<file path="src/rtl/vmicro16_apb_pkg.sv">
// Shared definitions for the vmicro16 per-core APB master bridge.
package vmicro16_apb_pkg;

  // Bridge FSM encoding; values are fixed so other vmicro16 blocks can decode them.
  typedef enum logic [1:0] {
    StIdle   = 2'd0,
    StSetup  = 2'd1,
    StAccess = 2'd2
  } apb_state_e;

  localparam int unsigned DefaultBusWidth      = 16;
  localparam int unsigned DefaultTimeoutCycles = 255;

endpackage

</file>
<file path="src/rtl/apb_timeout_ctr.sv">
// ACCESS-phase wait counter for the APB master bridge.
// tc is high while the count sits at Limit-1, i.e. the last permitted wait cycle.
module apb_timeout_ctr #(
  parameter int unsigned Limit = 255
) (
  input  logic clk,
  input  logic reset,
  input  logic clr,
  input  logic en,
  output logic tc
);

  localparam int unsigned CntW = (Limit > 1) ? $clog2(Limit) : 1;

  logic [CntW-1:0] cnt_q;

  // Clear wins over count; hold at the terminal value rather than wrapping.
  always_ff @(posedge clk or negedge reset) begin
    if (!reset) begin
      cnt_q <= '0;
    end else if (clr) begin
      cnt_q <= '0;
    end else if (en && !tc) begin
      cnt_q <= cnt_q + CntW'(1);
    end
  end

  // Terminal count decode.
  always_comb begin
    tc = (cnt_q == CntW'(Limit - 1));
  end

endmodule

</file>
<file path="src/rtl/vmicro16_apb_master.sv">
// Per-core APB master bridge: one core load/store becomes one two-phase APB transfer.
// Optional macro APB_MASTER_TIMEOUT_EN aborts an ACCESS phase after TIMEOUT_CYCLES waits.
module vmicro16_apb_master
  import vmicro16_apb_pkg::*;
#(
  parameter int unsigned BUS_WIDTH      = DefaultBusWidth,
  parameter int unsigned TIMEOUT_CYCLES = DefaultTimeoutCycles
) (
  input  logic                 clk,
  input  logic                 reset,
  input  logic                 req_valid,
  output logic                 req_ready,
  input  logic                 req_write,
  input  logic [BUS_WIDTH-1:0] req_addr,
  input  logic [BUS_WIDTH-1:0] req_wdata,
  output logic                 resp_valid,
  output logic [BUS_WIDTH-1:0] resp_rdata,
  output logic                 resp_err,
  output logic [BUS_WIDTH-1:0] M_PADDR,
  output logic                 M_PWRITE,
  output logic                 M_PSELx,
  output logic                 M_PENABLE,
  output logic [BUS_WIDTH-1:0] M_PWDATA,
  input  logic [BUS_WIDTH-1:0] M_PRDATA,
  input  logic                 M_PREADY
);

  if (TIMEOUT_CYCLES < 1) begin : g_bad_timeout
    $error("vmicro16_apb_master: TIMEOUT_CYCLES must be >= 1");
  end

  apb_state_e state;
  logic       timeout_hit;

`ifdef APB_MASTER_TIMEOUT_EN
  logic ctr_clr;
  logic ctr_en;
  logic ctr_tc;

  // Counter restarts on every accepted request and counts only stalled ACCESS cycles.
  always_comb begin
    ctr_clr     = (state == StIdle) && req_valid;
    ctr_en      = (state == StAccess) && !M_PREADY;
    timeout_hit = ctr_tc;
  end

  apb_timeout_ctr #(
    .Limit (TIMEOUT_CYCLES)
  ) u_timeout_ctr (
    .clk   (clk),
    .reset (reset),
    .clr   (ctr_clr),
    .en    (ctr_en),
    .tc    (ctr_tc)
  );
`else
  // Without the timeout feature ACCESS waits for M_PREADY indefinitely.
  always_comb begin
    timeout_hit = 1'b0;
  end
`endif

  // Core handshake: a request is only taken in IDLE.
  always_comb begin
    req_ready = (state == StIdle);
  end

  // Bridge FSM with all APB and response outputs registered.
  always_ff @(posedge clk or negedge reset) begin
    if (!reset) begin
      state      <= StIdle;
      M_PADDR    <= '0;
      M_PWRITE   <= 1'b0;
      M_PWDATA   <= '0;
      M_PSELx    <= 1'b0;
      M_PENABLE  <= 1'b0;
      resp_valid <= 1'b0;
      resp_rdata <= '0;
      resp_err   <= 1'b0;
    end else begin
      resp_valid <= 1'b0;
      case (state)
        StIdle: begin
          if (req_valid) begin
            M_PADDR  <= req_addr;
            M_PWRITE <= req_write;
            M_PWDATA <= req_wdata;
            M_PSELx  <= 1'b1;
            state    <= StSetup;
          end
        end
        StSetup: begin
          M_PENABLE <= 1'b1;
          state     <= StAccess;
        end
        StAccess: begin
          // A ready slave on the limit edge still completes normally.
          if (M_PREADY) begin
            M_PSELx    <= 1'b0;
            M_PENABLE  <= 1'b0;
            resp_valid <= 1'b1;
            resp_rdata <= M_PWRITE ? '0 : M_PRDATA;
            resp_err   <= 1'b0;
            state      <= StIdle;
          end else if (timeout_hit) begin
            M_PSELx    <= 1'b0;
            M_PENABLE  <= 1'b0;
            resp_valid <= 1'b1;
            resp_rdata <= '0;
            resp_err   <= 1'b1;
            state      <= StIdle;
          end
        end
        default: begin
          M_PSELx   <= 1'b0;
          M_PENABLE <= 1'b0;
          state     <= StIdle;
        end
      endcase
    end
  end

endmodule

</file>
<file path="config.mk">
export PLATFORM = ihp-sg13g2
export DESIGN_NAME = vmicro16_apb_master
export DESIGN_NICKNAME = d
export VERILOG_FILES = /design/src/rtl/vmicro16_apb_pkg.sv /design/src/rtl/apb_timeout_ctr.sv /design/src/rtl/vmicro16_apb_master.sv
export SDC_FILE = /design/constraint.sdc
export NUM_CORES = 1
export LEC_CHECK = 0
export ABC_AREA = 1
export BUFFER_PORTS_ARGS = -buffer_cell sg13g2_buf_4
export CAP_MARGIN = 20
export CORE_MARGIN = 17
export CORE_UTILIZATION = 45
export CTS_CLUSTER_DIAMETER = 100
export DETAILED_ROUTE_END_ITERATION = 16
export GPL_ROUTABILITY_DRIVEN = 0
export PLACE_DENSITY = 0.73
export SETUP_SLACK_MARGIN = 0.5
export SLEW_MARGIN = 20
export SYNTH_ARGS = -nofsm -noshare
export SYNTH_HDL_FRONTEND = slang
export SYNTH_SLANG_ARGS = --single-unit
</file>
<file path="constraint.sdc">
create_clock -name clk -period 2.3 [get_ports clk]
set_input_delay 0.345 -clock clk [delete_from_list [all_inputs] [get_ports clk]]
set_output_delay 0.345 -clock clk [all_outputs]
set_load 0.01 [all_outputs]
</file>
# --- After elaboration in Yosys (flattened, before gate mapping) ---
# Index checks and enable logic that the tools add are counted.
totals:
  regBits: 55
  input_bits: 53
  word_cells: 32
classes:
  mux: 11
  n_reduce_logical: 6
  n_eq_ne: 4
  bitwise: 2
op_table:
  columns: ["operator", "n"]
  rows:
  - ["$mux W16", 2]
  - ["$reduce_and A2 Y1", 4]
  - ["$pmux W1 S3", 2]
  - ["$pmux W2 S3", 1]
  - ["$mux W1", 4]
  - ["$mux W2", 2]
  - ["$ne A2 B2 Y1 const B", 2]
  - ["$reduce_and A3 Y1", 1]
  - ["$eq A2 B1 Y1 const B", 1]
  - ["$eq A2 B2 Y1 const B", 1]
  - ["$logic_not A2 Y1", 1]
  - ["$not A1 Y1", 2]

# --- Logic depth before layout (Yosys ltp) ---
# Gate-level depths: netlist of run 1.
depth:
  ltp_word: 3
  depth_mapped: 6
  depth_no_buf: 5

# --- Worst setup path after synthesis of run 1 ---
# No wires, ideal clock.
synth_timing:
  path_kind: "in2reg"
  from: "in req_valid"
  to: "reg M_PWRITE"
  path_stages: 5
  n_path_buf: 2
  setup_slack_ns: 1.412
  t_required_ns: 2.180
  arrival_time_ns: 0.768
  cell_sequence: "buf_1 > nand2_2 > buf_2 > nand2_1 > nand2_1"
synth_via:
  elab_chain_len: 1
synth_rtl:
  columns: ["element", "line", "source"]
  rows:
  - ["from (decl)", "vmicro16_apb_master.sv:11", "input logic req_valid,"]
  - ["$reduce_and A2 Y1 (no line)", null, null]
  - ["to (signal assigned)", "vmicro16_apb_master.sv:86", "M_PWRITE <= req_write;"]
  - ["to (decl)", "vmicro16_apb_master.sv:20", "output logic M_PWRITE,"]
# Every way passes these cells.
# A chain may end at the register's enable or synchronous reset.

# --- Worst setup path in the final report of run 1 ---
layout_timing:
  from: "reg state[1]"
  to: "reg M_PADDR[14]"
layout_via:
  elab_chain_len: 2
layout_rtl:
  columns: ["element", "line", "source"]
  rows:
  - ["from (decl)", "vmicro16_apb_master.sv:32", "apb_state_e state;"]
  - ["from (signal assigned)", "vmicro16_apb_master.sv:71", "state <= StIdle;"]
  - ["from (signal assigned)", "vmicro16_apb_master.sv:89", "state <= StSetup;"]
  - ["from (signal assigned)", "vmicro16_apb_master.sv:94", "state <= StAccess;"]
  - ["$logic_not A2 Y1", "vmicro16_apb_master.sv:82", "case (state)"]
  - ["$reduce_and A2 Y1 (no line)", null, null]
  - ["to (signal assigned)", "vmicro16_apb_master.sv:85", "M_PADDR <= req_addr;"]
  - ["to (decl)", "vmicro16_apb_master.sv:19", "output logic [BUS_WIDTH-1:0] M_PADDR,"]
# Every way passes these cells.

==> results of run 1 <==
## flip-flops by register name (all words and copies together) (netlist names)
name and count:
M_PADDR 16, M_PENABLE 1, M_PSELx 1, M_PWDATA 16
M_PWRITE 1, resp_rdata 16, resp_valid 1, state 2
## final cells by class
cell class / instances / area share [%]
Inverter: 6 / 0.552
Sequential cell: 54 / 44.7
Tie cell: 1 / 0.123
Clock inverter: 2 / 0.184
Timing Repair Buffer: 132 / 29.1
Clock buffer: 9 / 2.21
Multi-Input combinational cell: 173 / 23.1
## metrics by stage
step | cells | cell area [um^2] | utilization (%)
6_report | 377 | 5910 | 67.9
3_5_place_dp | 366 | 5770 | 66.3
5_1_grt | 377 | 5910 | 67.9
2_1_floorplan | 250 | 4180 | -
4_1_cts | 377 | 5910 | 67.9
3_3_place_gp | 366 | 5770 | 66.3
## cells in the mapped netlist
cell type	n	area share (%)
nand2_1	116	20
dfrbpq_1	54	63
nand3_1	34	7.4
buf_1	11	1.9
tielo	1	0.17
nor2b_1	16	3.5
buf_2	5	1.1
nor2_2	1	0.26
nand2_2	1	0.26
a21oi_1	3	0.65
inv_1	6	0.78
nor2b_2	1	0.30
o21ai_1	1	0.22
## tightest hold or removal path, cell delays in order
cell	delay, ns
buf_4	0.06
nand3_1	0.04
nand2_1	0.04
## where the power goes
part	switching [mW]	internal, mW	total [mW]
sequential	0.165	1.87	2.04
combinational	0.533	0.612	1.15
clock	0.193	0.147	0.340
## how the worst min path moves through the flow
stage / depth (start not counted) / endpoint / slack, ns
after floorplan: 2 / M_PADDR[0] / 0.29
after global placement: 2 / M_PWDATA[6] / 0.28
after detailed placement: 2 / M_PWDATA[6] / 0.28
after CTS: 3 / M_PWDATA[6] / 0.27
after global routing: 3 / M_PADDR[10] / 0.26
final: 3 / M_PWDATA[1] / 0.28
## routing by layer
metal   routed length [um]  vias up  GRT usage (%)
Metal5                   0        -              0
Metal4                  20        0              0
Metal3                4390       12           12.6
Metal2                4790      871           18.6
Metal1                   -     1079              -
## cells by family (layout without fill, tap and decap cells)
kind of cell | after synthesis | in the layout
other cells | 1 | 1
flops | 54 | 54
compound gates | 4 | 4
simple gates | 169 | 169
buf+inv | 22 | 149
==> run_results.csv, run 1 <==
group,metric,value,unit
run_status,status,"finished, final reports clean",
worst_setup_path,required,2.41,ns
yosys,synth_cells,250,
die,row_count,24,
worst_setup_path,crit_family,"buffers and inverters",
worst_setup_path,setup.worst_path.end,"M_PADDR[14]",
worst_setup_path,cp.depth,7,
yosys,synth_compound_area_share,0.869,%
worst_setup_path,slowest_stage,"dfrbpq_1",
global_routing,antenna_found_initial,0,
yosys,synth_seq_area_share,63.3,%
die,die_y,130,um
yosys,synth_simple_gate_area_share,31.8,%
sta,drv_fanout,0,
worst_setup_path,arrival,1.38,ns
sta,fin_hold_ws,0.283,ns
worst_setup_path,rr_startpoint,"state[1]",
detailed_routing,wl,9.20,mm
sta,drv_slew,0,
yosys,yosysWarnings,1,
pwr,leakage,221,nW
worst_setup_path,path_cells,"nor2_2, buf_1, buf_1, buf_1, buf_1, nand3_1, nand2_1",
worst_setup_path,crit_buf_inv,4,
clock_network,numCtsBuffers,9,
clock_network,cts_tree,"built",
clock_network,cts_sinks,54,
worst_hold_path,hp-class,"in2reg",
finish,final_common_cell,"nand2_1",
global_routing,grt_overflow_total,0,
worst_setup_path,regToRegSetupSlack,1.04,ns
worst_setup_path,slowest_delay,0.21,ns
pwr,p_per_area,596,nW/um^2
die,ioPinCount,107,
yosys,synth_area_per_cell,16.7,um^2
finish,seq_area,2650,um^2
yosys,mappedNetlistArea,4180,um^2
finish,area_delta_synth_final,41.6,%
clock_network,cts.htree.levels,3,
clock_network,cts_resized,0,
worst_setup_path,crit_path_start_kind,"flop",
detailed_routing,drtAntennaViolNets,0,
clock_network,clkTransAtPathRegs,0.05,ns
finish,drive_gt1_share,31.0,%
sta,finalCritPeriodShare,54.8,%
detailed_routing,drtPass1Iterations,4,
detailed_routing,drt_iter0_drc,102,
placed_design,portBuffers,105,
clock_network,clock_latency,0.23,ns
sta,fin_ws,1.04,ns
finish,multi_input_area,1370,um^2
clock_network,clockRootBuffer,"buf_4",
finish,fin_nets,430,
sta,layout_min_cycle_time,1.26,ns
sta,fin_skew,0.00312,ns
global_routing,grt_pass1_vias,2167,
pwr,finalPower,3.52,mW
die,core,8710,um^2
pwr,vdd_ir_drop_max,12.9,mV
detailed_routing,drcViolationCount,0,
die,well_tap_count,0,
finish,final_cell_mix,"nand2_1 (116), buf_4 (114), dfrbpq_1 (54), nand3_1 (34), buf_1 (27)",
yosys,muxShareOfSynthArea,0,%
finish,fillers,437,
global_routing,grt_pass1_wl,14.5,mm
worst_setup_path,critPathMaxFanout,8,
detailed_routing,wl_per_cell,24.4,um
die,die_w,130,um
sta,max_freq,793,MHz
yosys,ys_ff_latch,54,
placed_design,dp_hpwl,7.62,mm
sta,rsz0062_at_grt,"false",
worst_setup_path,crit_path_end_kind,"flop",
sta,setup_viol_count_final,0,
placed_design,pre_cts_ws,1.04,ns
die,die_area,17000,um^2
global_routing,grt_max_degree,9,
clock_network,hold_buffers,0,
worst_setup_path,crit_type,"reg2reg",
worst_setup_path,r2r_cells,7,
clock_network,cts_setup_buffers,0,
worst_setup_path,crit_start,"state[1]",
sta,final.setup.tns,0,ns
sta,slew_headroom,88.2,%
job,max-cap-violations,0,
clock_network,clockBufferDepth,2,
die,initial_core_util,48.0,%
detailed_routing,avgViaCountPerCell,5.20,
sta,hold_viol_final,0,
yosys,synth_nets,303,
finish,diodes,0,
worst_setup_path,path_common_cell,"buf_1",
global_routing,globalRouteTotalUtil,7.63,%
yosys,synth_comb_area_leader,"simple AND/OR/NAND/NOR gates",
yosys,synth_cell_types,13,
sta,worst_pin_slew,0.296,ns
worst_hold_path,min-delay-start,"req_wdata[1]",
worst_setup_path,timing.rr.end,"M_PADDR[14]",
detailed_routing,num_vias,1962,
yosys,synth-xor-area-share,0,%
Note: power is estimated with default switching activity, not from simulation.
==> inputs of run 2 (changes only) <==
==> constraint.sdc (replaced) <==
create_clock -name clk -period 1.3 [get_ports clk]
set_input_delay 0.195 -clock clk [delete_from_list [all_inputs] [get_ports clk]]
set_output_delay 0.195 -clock clk [all_outputs]
set_load 0.01 [all_outputs]
==> run 2 against run 1 <==
  * Clock skew rose by 0.0053 ns
  * Non-clock buffer count rose by 21
  * Clock power rose by 77%
  * Worst hold slack got worse by 0.15 ns
  * Power rose by 99%
  * Wire length rose by 3.7%
  * Critical path depth fell by 4
  * Worst setup slack got worse by 0.61 ns
  * Final area rose by 12%
  * First-iteration DRC count fell by 22%
  * Critical endpoint is now req_ready
  * Largest cell class unchanged
  * Largest power group unchanged
==> run_results.csv, run 2 (synthesis results as in run 1) <==
group,metric,value,unit
pwr,vdd_ir_drop_max,6.80,mV
sta,fin_ws,0.428,ns
sta,rsz0062_at_grt,"true",
finish,seq_area,2650,um^2
run_status,status,"finished, final reports clean",
pwr,p_per_area,1060,nW/um^2
worst_setup_path,slowest_stage,"dfrbpq_2",
detailed_routing,num_vias,1997,
finish,final_common_cell,"buf_4",
die,die_area,17000,um^2
clock_network,clockBufferDepth,2,
worst_setup_path,regToRegSetupSlack,0.44,ns
worst_setup_path,r2r_cells,7,
detailed_routing,drtAntennaViolNets,0,
worst_setup_path,crit_path_end_kind,"primary output",
placed_design,dp_hpwl,7.43,mm
detailed_routing,drt_iter0_drc,80,
clock_network,hold_buffers,0,
worst_setup_path,crit_buf_inv,2,
clock_network,cts_tree,"built",
die,die_w,130,um
global_routing,grt_overflow_total,0,
global_routing,antenna_found_initial,0,
detailed_routing,avgViaCountPerCell,5.02,
worst_setup_path,arrival,0.68,ns
global_routing,grt_max_degree,9,
die,well_tap_count,0,
worst_setup_path,crit_start,"state[0]",
worst_setup_path,timing.rr.end,"M_PWDATA[4]",
worst_setup_path,path_cells,"nor2_2, buf_8, buf_8",
sta,worst_pin_slew,0.212,ns
finish,area_delta_synth_final,58.8,%
finish,diodes,0,
worst_setup_path,crit_family,"flip-flops",
placed_design,pre_cts_ws,0.351,ns
die,initial_core_util,48.0,%
finish,fillers,367,
detailed_routing,drtPass1Iterations,4,
pwr,combinationalPowerShare,39.3,%
die,core,8710,um^2
pwr,pwr-share-clk,8.6,%
worst_setup_path,slowest_delay,0.20,ns
sta,slew_headroom,91.5,%
worst_setup_path,cp.depth,3,
sta,final.setup.tns,0,ns
global_routing,grt_pass1_wl,14.2,mm
clock_network,clock_latency,0.23,ns
pwr,leakage,196,nW
global_routing,grt_pass1_vias,2183,
die,ioPinCount,107,
sta,max_freq,1150,MHz
die,die_y,130,um
detailed_routing,drcViolationCount,0,
sta,setup_viol_count_final,0,
finish,reg_top3,"M_PADDR: 16 flops, M_PWDATA: 16 flops, resp_rdata: 16 flops",
finish,drive_gt1_share,46.7,%
clock_network,clkTransAtPathRegs,0.05,ns
global_routing,globalRouteTotalUtil,7.53,%
clock_network,clockRootBuffer,"buf_4",
worst_setup_path,required,1.11,ns
worst_setup_path,setup.worst_path.end,"req_ready",
sta,finalCritPeriodShare,67.1,%
pwr,power.net_switching,1.79,mW
die,row_count,24,
worst_setup_path,critPathMaxFanout,3,
worst_setup_path,rr_startpoint,"state[0]",
sta,drv_fanout,0,
finish,final_cell_mix,"buf_4 (114), nand2_1 (73), dfrbpq_1 (51), nand2_2 (44), nand3_1 (34)",
pwr,swShare,25.5,%
finish,multi_input_area,1530,um^2
clock_network,numCtsBuffers,9,
sta,drv_slew,0,
sta,layout_min_cycle_time,0.872,ns
placed_design,portBuffers,105,
detailed_routing,wl_per_cell,24.0,um
finish,fin_nets,451,
clock_network,cts.htree.levels,3,
worst_hold_path,hp-class,"in2reg",
worst_setup_path,crit_path_start_kind,"flop",
sta,fin_skew,0.00843,ns
job,max-cap-violations,0,
pwr,power.internal,5.22,mW
sta,hold_viol_final,0,
pwr,seqPwrFrac,52.1,%
clock_network,cts_sinks,54,
worst_setup_path,path_common_cell,"buf_8",
detailed_routing,wl,9.54,mm
worst_setup_path,crit_type,"reg2out",
run 2: cell type report:
type / count / area share [%]
clock inverter: 2 / 0.164
timing repair buffer: 153 / 34.2
inverter: 6 / 0.575
tie: 1 / 0.109
sequential: 54 / 40.0
clock buffer: 9 / 1.97
multi-input combinational: 173 / 23.0
run 2: tightest hold or removal path, cell delays in order:
cell and delay (ns):
buf_4 0.06, nand3_1 0.04, nand2_1 0.04
run 2: layer usage:
layer | track usage [%] | routed length [um]
Metal5 | 0 | 0
Metal4 | 0 | 53
Metal3 | 13.2 | 4620
Metal2 | 17.4 | 4870
run 2: timing repair:
item | CTS | global route
pin swaps | 3 | 4
endpoints found under the setup margin | 51 | 53
gates resized for setup | 25 | 70
hold endpoints to repair | 0 | 0
setup buffers | 8 | 8
run 2: worst min-delay path by stage:
stage                     slack (ns)            to  cells past startpoint     startpoint
after floorplan                 0.28      state[1]                      1       M_PREADY
after CTS                       0.12  M_PWDATA[12]                      3  req_wdata[12]
final                           0.13  M_PWDATA[12]                      3  req_wdata[12]
after global routing            0.10  M_PWDATA[12]                      3  req_wdata[12]
after global placement          0.28    M_PADDR[0]                      2     M_PADDR[0]
after detailed placement        0.28   M_PWDATA[5]                      2    M_PWDATA[5]
run 2: metrics by stage:
step | power [mW] | hold WS, ns | cells | util [%] | area, um^2
2_1_floorplan | 4.38 | 0.277 | 250 | - | 4180
3_3_place_gp | 5.64 | 0.279 | 371 | 66.7 | 5810
3_5_place_dp | 5.69 | 0.283 | 371 | 66.7 | 5810
4_1_cts | 6.45 | 0.121 | 390 | 70.0 | 6090
5_1_grt | 7.35 | 0.104 | 398 | 76.1 | 6630
6_report | 7.01 | 0.130 | 398 | 76.1 | 6630
run 2: power by group through the flow:
stage	sequential (mW)	combinational, mW	clock, mW
floorplan	3.71	0.674	0
global route	3.70	2.98	0.671
detailed placement	3.64	2.05	0
CTS	3.61	2.22	0.619
global placement	3.62	2.02	0
finish	3.65	2.75	0.603
==> inputs of run 3 (changes only) <==
==> constraint.sdc (replaced) <==
create_clock -name clk -period 0.9 [get_ports clk]
set_input_delay 0.135 -clock clk [delete_from_list [all_inputs] [get_ports clk]]
set_output_delay 0.135 -clock clk [all_outputs]
set_load 0.01 [all_outputs]
==> run 3 against run 2 <==
  * The flow now finishes with violations (setup timing)
  * Register-to-register slack worse by 0.47 ns
  * Count of clock-buffer cells in the layout is 4 higher
  * Critical path depth is 2 higher
  * Critical path type unchanged
  * Largest power group unchanged
  * Highest routed layer unchanged
==> run_results.csv, run 3 (synthesis results as in run 1) <==
group,metric,value,unit
run_status,status,"finished with violations",
run_status,violations,"setup timing",
clock_network,clockRootBuffer,"buf_4",
detailed_routing,drcViolationCount,0,
die,die_y,130,um
detailed_routing,wl_metal2,5.72,mm
detailed_routing,route.metal3.wl,5.03,mm
sta,drv_slew,0,
global_routing,grt_pass1_vias,2447,
worst_setup_path,r2r_cells,7,
detailed_routing,drtAntennaViolNets,0,
detailed_routing,num_vias,2317,
detailed_routing,wl,10.9,mm
worst_hold_path,hold_depth,3,
worst_setup_path,crit_path_end_kind,"primary output",
sta,fin_hold_ws,0.0601,ns
sta,fin_skew,0.00830,ns
finish,final_common_cell,"nand2_1",
sta,finalCritPeriodShare,105,%
detailed_routing,drt_iter0_drc,93,
clock_network,cts_sinks,54,
clock_network,cts.htree.levels,3,
die,well_tap_count,0,
worst_setup_path,slowest_stage,"dfrbpq_2",
finish,area_delta_synth_final,77.3,%
sta,drv_fanout,0,
clock_network,hold_buffers,0,
worst_hold_path,hp-class,"in2reg",
sta,layout_min_cycle_time,0.941,ns
die,die_w,130,um
placed_design,post_dp_cell_area,5950,um^2
pwr,vdd_ir_drop_max,16.9,mV
sta,max_freq,1060,MHz
sta,fin_ws,-0.0412,ns
finish,fin_nets,499,
clock_network,cts_tree,"built",
global_routing,globalRouteTotalUtil,8.81,%
worst_setup_path,path_common_cell,"buf_8",
die,die_area,17000,um^2
clock_network,clock_latency,0.24,ns
sta,hold_viol_final,0,
detailed_routing,wl_per_cell,24.3,um
finish,reg_top3,"M_PADDR: 16 flops, M_PWDATA: 16 flops, resp_rdata: 16 flops",
finish,final_cell_area,7410,um^2
finish,diodes,0,
die,initial_core_util,48.0,%
worst_setup_path,arrival,0.81,ns
worst_setup_path,crit_type,"reg2out",
finish,fillers,276,
die,core,8710,um^2
detailed_routing,avgViaCountPerCell,5.15,
global_routing,grt_pass1_wl,16.6,mm
sta,worst_pin_slew,0.158,ns
worst_setup_path,crit_path_start_kind,"flop",
global_routing,grt_overflow_total,0,
worst_setup_path,critPathMaxFanout,2,
sta,rsz0062_at_grt,"true",
clock_network,numCtsBuffers,9,
global_routing,antenna_found_initial,0,
job,max-cap-violations,0,
pwr,p_per_area,1570,nW/um^2
die,ioPinCount,107,
clock_network,clkTransAtPathRegs,0.05,ns
worst_setup_path,required,0.76,ns
clock_network,clockBufferDepth,2,
detailed_routing,metal4_length,187,um
detailed_routing,drtPass1Iterations,4,
finish,final_cell_mix,"nand2_1 (99), buf_1 (73), buf_4 (68), buf_8 (63), dfrbpq_2 (50)",
finish,final_cells,450,
global_routing,grt_max_degree,9,
sta,setup_viol_count_final,11,
die,row_count,24,
worst_setup_path,slowest_delay,0.20,ns
worst_setup_path,path_cells,"nor2_2, buf_8, buf_8, buf_8, buf_8",
placed_design,dp_hpwl,7.59,mm
placed_design,place_inst,375,
pwr,leakage,176,nW
sta,slew_headroom,93.7,%
placed_design,portBuffers,105,
pwr,finalPower,11.6,mW
finish,drive_gt1_share,48.2,%
==> run 3: cell types whose count changed in the layout (fill, tap and decap cells not counted), moves of 5 or more <==
| cell | before | now |
|---|---|---|
| buf_8 | 7 | 63 |
| dfrbpq_1 | 51 | 4 |
| dfrbpq_2 | 3 | 50 |
| buf_1 | 27 | 73 |
| buf_4 | 114 | 68 |
| nand2_1 | 73 | 99 |
| nand2_2 | 44 | 18 |
| buf_16 | 7 | 2 |
==> run 3: area by class of cell <==
class | instances | area (um^2) | area share [%]
clock buffers | 13 | 160 | 2.16
clock inverters | 2 | 10.9 | 0.147
inverters | 6 | 41.7 | 0.563
multi-input cells | 173 | 1440 | 19.5
flip-flops and latches | 54 | 2740 | 36.9
tie cells | 1 | 7.26 | 0.0980
repair buffers | 201 | 3010 | 40.6
==> run 3: metal layers <==
layer / share of wire, % / GRT usage [%] / vias to the layer above
Metal1: - / - / 1223
Metal2: 52 / 22.2 / 1064
Metal3: 46 / 14.0 / 30
Metal4: 1.7 / 0.165 / 0
Metal5: 0 / 0 / -
==> run 3: path summary, 6_finish.rpt <==
kind / from / endpoint / slack (ns)
setup / recovery: state[0] / req_ready / -0.04
hold reg to reg: M_PADDR[11] / M_PADDR[11] / 0.31
setup reg to reg: state[0] / M_PADDR[6] / -0.03
max in group asynchronous: reset / M_PADDR[7] / 0.53
min in group asynchronous: reset / resp_rdata[2] / 0.12
hold / removal: req_wdata[1] / M_PWDATA[1] / 0.06
==> run 3: what timing repair did <==
item	4_1_cts	5_1_grt
setup buffers	48	12
hold endpoints to repair	0	0
pin swaps	1	2
setup endpoints to repair	113	115
resized for setup	137	11
==> run 3: per-stage QoR <==
stage               worst slack (ns)  util (%)  TNS, ns
CTS                          -0.0217      83.5   -0.133
detailed placement           -0.0507      68.4   -0.537
floorplan                      0.170         -        0
global route                 -0.0886      85.0    -1.28
finish                       -0.0412      85.0   -0.136
global placement              0.0981      68.2        0
==> run 3: power by group <==
part | internal (mW) | total [mW] | switching (mW)
combinational | 3.34 | 5.15 | 1.81
clock | 0.426 | 0.964 | 0.538
sequential | 4.98 | 5.53 | 0.551
total | 8.74 | 11.6 | 2.90
==> run 3: worst max-delay path, delay by kind of cell, from the launching register on <==
kind | cells | cell delay [ns]
flops | 1 | 0.20
simple gates | 1 | 0.09
buf+inv | 4 | 0.28
